===== src/rtl/reset_seq_pkg.sv =====
// Shared types and encodings for the reset sequencer slice.
package reset_seq_pkg;

  typedef enum logic [1:0] {
    LOCK  = 2'd0,
    DELAY = 2'd1,
    HOLD  = 2'd2,
    RUN   = 2'd3
  } seq_state_e;

  localparam logic [1:0] CAUSE_EXT       = 2'd0;
  localparam logic [1:0] CAUSE_LOCK_LOSS = 2'd1;
  localparam logic [1:0] CAUSE_SW        = 2'd2;

  function automatic int max_int(input int a, input int b);
    return (a > b) ? a : b;
  endfunction

endpackage


===== src/rtl/lock_filter.sv =====
// Debounces the raw PLL lock: pll_stable is the registered AND of the last
// LOCK_FILTER samples of pll_locked.
module lock_filter #(
  parameter int LOCK_FILTER = 4
) (
  input  logic clk_core,
  input  logic reset_n,
  input  logic pll_locked,
  output logic pll_stable
);

  logic [LOCK_FILTER-1:0] window_q;

  always_ff @(posedge clk_core or negedge reset_n) begin
    if (!reset_n) begin
      window_q   <= '0;
      pll_stable <= 1'b0;
    end else begin
      window_q   <= (window_q << 1) | LOCK_FILTER'(pll_locked);
      pll_stable <= &window_q;
    end
  end

endmodule


===== src/rtl/reset_sequencer.sv =====
// Reset controller: waits for a stable PLL lock, then releases the reset
// channels one at a time; re-sequences on lock loss or software request.
module reset_sequencer
  import reset_seq_pkg::*;
#(
  parameter int LOCK_FILTER   = 4,
  parameter int RELEASE_DELAY = 128,
  parameter int CHANNELS      = 3,
  parameter int STAGGER       = 16,
  parameter int SW_HOLD       = 16
) (
  input  logic                clk_core,
  input  logic                reset_n,
  input  logic                pll_locked,
  input  logic                sw_reset_req,
  output logic [CHANNELS-1:0] chan_reset_n,
  output logic                pll_stable,
  output logic                all_released,
  output logic [1:0]          reset_cause,
  output logic [7:0]          lock_loss_count
);

  localparam int SEQ_END = RELEASE_DELAY + (CHANNELS - 1) * STAGGER;
  localparam int CNT_W   = $clog2(max_int(SEQ_END, SW_HOLD) + 1);

  localparam logic [CNT_W-1:0] CNT_MAX   = CNT_W'(SEQ_END);
  localparam logic [CNT_W-1:0] HOLD_LAST = CNT_W'(SW_HOLD - 1);
  localparam logic [CNT_W-1:0] CNT_ONE   = CNT_W'(1);

  seq_state_e          state_q, state_d;
  logic [CNT_W-1:0]    cnt_q, cnt_d;
  logic [CHANNELS-1:0] chan_q, chan_d;
  logic                all_rel_q, all_rel_d;
  logic [1:0]          cause_q, cause_d;
  logic [7:0]          llc_q, llc_d;
  logic                lock_lost;
  logic                sw_event;

  lock_filter #(
    .LOCK_FILTER (LOCK_FILTER)
  ) u_lock_filter (
    .clk_core   (clk_core),
    .reset_n    (reset_n),
    .pll_locked (pll_locked),
    .pll_stable (pll_stable)
  );

  always_ff @(posedge clk_core or negedge reset_n) begin
    if (!reset_n) begin
      state_q   <= LOCK;
      cnt_q     <= '0;
      chan_q    <= '0;
      all_rel_q <= 1'b0;
      cause_q   <= CAUSE_EXT;
      llc_q     <= '0;
    end else begin
      state_q   <= state_d;
      cnt_q     <= cnt_d;
      chan_q    <= chan_d;
      all_rel_q <= all_rel_d;
      cause_q   <= cause_d;
      llc_q     <= llc_d;
    end
  end

  always_comb begin
    state_d   = state_q;
    cnt_d     = cnt_q;
    chan_d    = chan_q;
    all_rel_d = 1'b0;
    cause_d   = cause_q;
    llc_d     = llc_q;
    // pll_stable can only be low outside LOCK right after it fell
    lock_lost = (state_q != LOCK) && !pll_stable;
    sw_event  = sw_reset_req && ((state_q == DELAY) || (state_q == RUN));

    case (state_q)
      LOCK: begin
        chan_d = '0;
        if (pll_stable) begin
          state_d = DELAY;
          cnt_d   = '0;
        end
      end
      DELAY: begin
        if (cnt_q != CNT_MAX) cnt_d = cnt_q + CNT_ONE;
        for (int k = 0; k < CHANNELS; k++) begin
          if (cnt_q == CNT_W'(RELEASE_DELAY + k * STAGGER)) chan_d[k] = 1'b1;
        end
        if (chan_d[CHANNELS-1]) begin
          state_d   = RUN;
          all_rel_d = 1'b1;
        end
      end
      RUN: begin
        chan_d    = '1;
        all_rel_d = 1'b1;
      end
      HOLD: begin
        chan_d = '0;
        if (sw_reset_req) begin
          cnt_d = '0;
        end else if (cnt_q >= HOLD_LAST) begin
          state_d = pll_stable ? DELAY : LOCK;
          cnt_d   = '0;
        end else begin
          cnt_d = cnt_q + CNT_ONE;
        end
      end
      default: begin
        state_d = LOCK;
        chan_d  = '0;
        cnt_d   = '0;
      end
    endcase

    // Lock loss takes priority over a concurrent software request
    if (lock_lost) begin
      state_d   = LOCK;
      cnt_d     = '0;
      chan_d    = '0;
      all_rel_d = 1'b0;
      cause_d   = CAUSE_LOCK_LOSS;
      if (llc_q != 8'hFF) llc_d = llc_q + 8'd1;
    end else if (sw_event) begin
      state_d   = HOLD;
      cnt_d     = '0;
      chan_d    = '0;
      all_rel_d = 1'b0;
      cause_d   = CAUSE_SW;
    end
  end

  assign chan_reset_n    = chan_q;
  assign all_released    = all_rel_q;
  assign reset_cause     = cause_q;
  assign lock_loss_count = llc_q;

endmodule


===== config.mk =====
export PLATFORM = asap7
export DESIGN_NAME = reset_sequencer
export DESIGN_NICKNAME = d
export VERILOG_FILES = /design/src/rtl/reset_seq_pkg.sv /design/src/rtl/lock_filter.sv /design/src/rtl/reset_sequencer.sv
export SDC_FILE = /design/constraint.sdc
export NUM_CORES = 1
export LEC_CHECK = 0
export BUFFER_PORTS_ARGS = -buffer_cell BUFx2_ASAP7_75t_R
export CAP_MARGIN = 25
export CORE_MARGIN = 1
export CORE_UTILIZATION = 54
export CORNER = TC
export DETAILED_ROUTE_END_ITERATION = 10
export PLACE_DENSITY = 0.76
export SLEW_MARGIN = 20
export SYNTH_ARGS = -nofsm -noshare
export SYNTH_HDL_FRONTEND = slang
export SYNTH_SLANG_ARGS = --single-unit

===== constraint.sdc =====
# times in ps, capacitances in fF
create_clock -name clk_core -period 605 [get_ports clk_core]
set_input_delay 0 -clock clk_core [delete_from_list [all_inputs] [get_ports clk_core]]
set_output_delay 0 -clock clk_core [all_outputs]
set_load 1 [all_outputs]

After elaboration in Yosys (flattened, before gate mapping)
Index checks and enable logic that the tools add are counted.
- input port bits: 4
- output and inout port bits: 15
- register bits after elaboration: 29
- logic and storage cells: 70
- equality and inequality tests: 15
- add/sub/neg operators: 2
- reductions and logical operators: 13
- order comparisons: 1
- bitwise logic cells: 1
- muxes and demuxes: 28
- operators with widths (cell ; count):
    8-bit two-way mux ; 6
    8-bit equality test (second input constant) ; 3
    8-bit one-hot mux with 3 select lines ; 1
    4-bit by 3-bit inequality test with 1-bit output (second input constant) ; 5
    8-bit by 1-bit adder with 8-bit output (second input constant) ; 2
    2-bit two-way mux ; 8
    8-bit inequality test (second input constant) ; 2
    3-bit one-hot mux with 3 select lines ; 1
    8-bit by 4-bit greater-or-equal comparator with 1-bit output (second input constant) ; 1
    1-bit two-way mux ; 8
    4-bit inequality test (second input constant) ; 2
    3-bit two-way mux ; 2
    2-bit one-hot mux with 3 select lines ; 1
    5-bit AND reduction ; 1
    5-bit nonzero test ; 1
    2-bit equality test (second input constant) ; 2
    4-bit by 1-bit OR with 4-bit output ; 1
    4-bit AND reduction ; 1
    2-bit nonzero test ; 2
    3-bit AND reduction ; 1
    2-bit by 1-bit equality test with 1-bit output (second input constant) ; 1
    1-bit logical AND ; 2
    2-bit zero test ; 1
    1-bit one-hot mux with 2 select lines ; 1
    other kinds (4) ; 4

Logic depth before layout (Yosys ltp)
- depth after elaboration: 7
- gate-level depth with buffers: 7
- depth with buffers taken out: 5

Hierarchy
From an unflattened synthesis, not the netlist that was laid out.
- cells, all modules: 156
- area total of the unflattened synthesis: 21.914 um^2
- modules (own cells, without submodules) (module ; times used ; cells each ; area an instance (um^2)):
    reset_sequencer ; 1 ; 144 ; 19.639
    lock_filter ; 1 ; 12 ; 2.274

Least setup slack after synthesis
No wires, ideal clock.
- kind: reg2reg
- start: register cnt_q[0]
- end: register cnt_q[1]
- clock period less this slack: 266.0 ps
- data arrival time: 257.6 ps
- stages on the path, launching flop included: 7
- path buffers: 1
- setup slack: 339.0 ps
- required time: 596.6 ps
- path through: DFFASRHQNx1 OR4x2 AND4x2 OA211x2 BUFx6f AND2x4 AO22x2
- longest elaborated chain between the ends: 6
- elaborated cells on any way between the ends: 11
- RTL lines (item ; line ; source):
    from (decl) ; reset_sequencer.sv:31 ; logic [CNT_W-1:0] cnt_q, cnt_d;
    from (signal assigned) ; reset_sequencer.sv:58 ; cnt_q <= cnt_d;
    8-bit by 1-bit adder with 8-bit output / 8-bit by 4-bit greater-or-equal comparator with 1-bit output (equally long branches) ; reset_sequencer.sv:86, reset_sequencer.sv:107, reset_sequencer.sv:103 ;
    8-bit two-way mux ; reset_sequencer.sv:103 ; end else if (cnt_q >= HOLD_LAST) begin
    8-bit two-way mux ; reset_sequencer.sv:101 ; if (sw_reset_req) begin
    8-bit one-hot mux with 3 select lines ; reset_sequencer.sv:77 ; case (state_q)
    8-bit two-way mux ; reset_sequencer.sv:125 ; end else if (sw_event) begin
    8-bit two-way mux ; reset_sequencer.sv:118 ; if (lock_lost) begin
Parallel ways exist; a longest one is shown, timed or not. The select of a mux whose other input is x is not followed.
A chain may end at the register's enable or synchronous reset.

Worst setup path in the final report
- start: register llc_q[1], in the netlist lock_loss_count[1]
- end: register llc_q[5], in the netlist lock_loss_count[5]
- longest elaborated chain between the ends: 2
- elaborated cells on any way between the ends: 3
- RTL lines (item ; line ; source):
    from (decl) ; reset_sequencer.sv:35 ; logic [7:0] llc_q, llc_d;
    from (signal assigned) ; reset_sequencer.sv:62 ; llc_q <= llc_d;
    branches (longest 2 deep; another with 8-bit by 1-bit adder with 8-bit output) ; n/a ;
Parallel ways; which one is timed is not known.

==> flow_metrics.env <==
export IMPL_status="finished clean"
export IMPL_yosys_warnings=1
export IMPL_synth_async_reset_ratio_pct=100
export IMPL_postRouteWirelength_um=343
export IMPL_finish_instance_area_um2=25.3
export IMPL_synth_compound_area_share_pct=16.0
export IMPL_routed_wl_m4_um=27
export IMPL_die_area_um2=67.4
export IMPL_num_vias=1443
export IMPL_nNetsFinal=205
export IMPL_drv_cap=0
export IMPL_dr_first_iter_drc_count=17
export IMPL_worst_slew_margin_rel_pct=61.3
export IMPL_p_leak_nw=17.8
export IMPL_ys_top_cells_by_count="INVx1, DFFASRHQNx1, AO21x1"
export IMPL_synthAdderAreaFrac_pct=0
export IMPL_route_detailed_drc=0
export IMPL_grt_max_degree=29
export IMPL_route_m3_wl_um=174
export IMPL_critical_path_max_stage_delay_ps=83
export IMPL_peakVddDrop_mv=1.05
export IMPL_syn_area_um2=20.8
export IMPL_fin_util_pct=69.1
export IMPL_grt_remaining_overflow=0
export IMPL_synth_xor_area_share_pct=3.08
export IMPL_hp_class="in -> async"
export IMPL_clock_skew_ps=5.76
export IMPL_wl_per_cell_um=1.41
export IMPL_synth_simple_area_share_pct=21.2
export IMPL_crit_chain="OR4x1 > OR5x1 > NAND2x1 > OR3x1 > XNOR2x2"
export IMPL_layout_drive_gt1_share_pct=31.5
export IMPL_cts_tree="built"
export IMPL_die_x_um=8.21
export IMPL_io_pins=19
export IMPL_row_count=22
export IMPL_critPathBufInv=0
export IMPL_ys_types=28
export IMPL_netlist_instances=145
export IMPL_grt_pass1_vias=1382
export IMPL_critPathTopFamily="simple AND/OR/NAND/NOR gates"
export IMPL_vias_per_cell=5.91
export IMPL_synth_largest_area_cell="DFFASRHQNx1"
export IMPL_drt_first_pass_iters=2
export IMPL_ctsHtreeMaxLevel=1
export IMPL_io_buffers=18
export IMPL_synth_avg_cell_area_um2=0.144
export IMPL_cp_end_kind="flip-flop"
export IMPL_clkSinkCount=28
export IMPL_final_cells=244
export IMPL_final_antenna_net_count=0
export IMPL_worst_pin_slew_ps=124
export IMPL_clk_latency_ps=53
export IMPL_grt_total_usage_pct=6.59
export IMPL_hold_buffers=10
export IMPL_nFillCells=203
export IMPL_rsz0062_at_grt="false"
export IMPL_critPathLaunch="lock_loss_count[1]"
export IMPL_gp_congestion=0.499
export IMPL_fp_dieH_um=8.21
export IMPL_setup_viol=0
export IMPL_wl_m2_um=127
export IMPL_synth_area_leaders="DFFASRHQNx1, INVx1, AO21x1, AO22x2, NOR2x1"
export IMPL_startpoint_type="flip-flop"
export IMPL_synth_comb_area_leader="simple AND/OR/NAND/NOR gates"
export IMPL_cts_root_buf="BUFx2"
export IMPL_cts_buffers=3
export IMPL_ys_seq_elements=28
export IMPL_crit_fanout=4
export IMPL_post_dp_hpwl_um=257
export IMPL_worst_ep_arrival_time_ps=330
export IMPL_final_min_clock_period_ps=286
export IMPL_synth_most_common_cell="INVx1"
export IMPL_dp_cells=230
export IMPL_period_share_pct=47.2
export IMPL_core_area_um2=36.6
export IMPL_critPathRequiredTime_ps=649
export IMPL_start_util_pct=56.9
export IMPL_timing_rr_start="lock_loss_count[1]"
export IMPL_dpl_instance_area_um2=24.2
export IMPL_clock_path_buffers=2
export IMPL_fin_total_pwr_w=0.0000923
export IMPL_slew_violations=0
export IMPL_highest_layer="M5"
export IMPL_fin_setup_tns_ps=0
export IMPL_clkSlewWorstSetupHoldPaths_ps=49
export IMPL_yosysSeqAreaShare_pct=51.0
export IMPL_fmax_mhz=3500
export IMPL_cts_resized=0
export IMPL_powerDensity_nw_per_um2=3660
export IMPL_ys_flop_type="DFFASRHQNx1"
export IMPL_path_class="reg -> reg"
export IMPL_antenna_diode_count=0
export IMPL_yosysTopAreaCellShare_pct=51.0
export IMPL_hold_viol_final=0
export IMPL_grt_pass1_wl_um=581
export IMPL_synthToLayoutAreaGrowth_pct=21.3
export IMPL_cp_slowest_cell="DFFASRHQNx1"
export IMPL_post_cts_setup_buffers=0
registers in the layout (all words and copies together), names as in the netlist:
signal,cells
cnt_q,8
state_q,2
chan_reset_n,3
u_lock_filter.window_q,4
u_lock_filter.pll_stable,1
reset_cause,2
lock_loss_count,8
path summary, 6_finish.rpt:
| check | end | cells after the start | slack [ps] |
|---|---|---|---|
| max in group asynchronous | cnt_q[5] | 4 | 568 |
| max | lock_loss_count[5] | 5 | 319 |
| max reg2reg | lock_loss_count[5] | 5 | 319 |
| min | u_lock_filter.window_q[2] | 4 | 2 |
| min reg2reg | u_lock_filter.window_q[1] | 1 | 45 |
| min in group clk_core | chan_reset_n[2] | 4 | 2 |
logic make-up (layout without fill, tap and decap cells):
kind of cell / Yosys count / count (layout)
DFF: 28 / 28
other: 1 / 28
xor gates and xnor gates: 4 / 4
buffers and inverters: 36 / 64
and+or+nand+nor: 47 / 47
AOI/OAI and AO/OA: 29 / 29
metrics by stage:
| stage | hold WS (ps) | setup slack (ps) |
|---|---|---|
| floorplan | -21.2 | 339 |
| global placement | 5.52 | 332 |
| detailed placement | 5.71 | 325 |
| CTS | 2.04 | 322 |
| global route | 2.79 | 313 |
| finish | 2.08 | 319 |
final cells by class:
type                       instances  area (um2)  area share (%)
sequential                        28        10.6            42.0
multi-input combinational         80        8.38            33.2
timing repair buffer              28        2.04            8.08
inverter                          32        1.41            5.60
tap                               44        1.28            5.08
tie                               28        1.22            4.85
clock buffer                       3       0.219           0.866
clock inverter                     1      0.0729           0.289
metal layers:
layer  GRT usage (%)  up-vias
M1                 -      555
M2              14.5      794
M3              13.4       81
M4              1.54       13
M5              2.90        0
M6                 0        0
M7                 0        -
power by group:
group / switching [W] / internal (W)
clock: 0.0000166 / 0.00000590
sequential: 0.00000482 / 0.0000424
combinational: 0.0000109 / 0.0000116
total: 0.0000323 / 0.0000600
worst register-to-register path, stage delays in order, from the launching register on:
cell         delay, ps
DFFASRHQNx1         83
OR4x1               56
OR5x1               57
NAND2x1             27
OR3x1               28
XNOR2x2             26
cells in the final DEF (no fill, tap or decap):
cell type    instances
AND3x1               3
OR2x2                4
TIEHIx1             28
INVx1               31
AO21x1              12
NOR2x1               8
AOI21x1              1
XNOR2x2              4
DFFASRHQNx1         28
OAI21x1              3
INVx3                1
BUFx2               31
AND4x1               2
AND5x1               2
AND2x2               7
NAND2x1              7
AOI211x1             1
OA211x2              4
OR4x2                2
OAI22x1              1
OR3x1                6
INVx2                1
OR5x1                1
AO22x2               6
AND4x2               1
AND2x4               1
OA22x2               1
OR4x1                3
(Power assumes the default switching activity.)
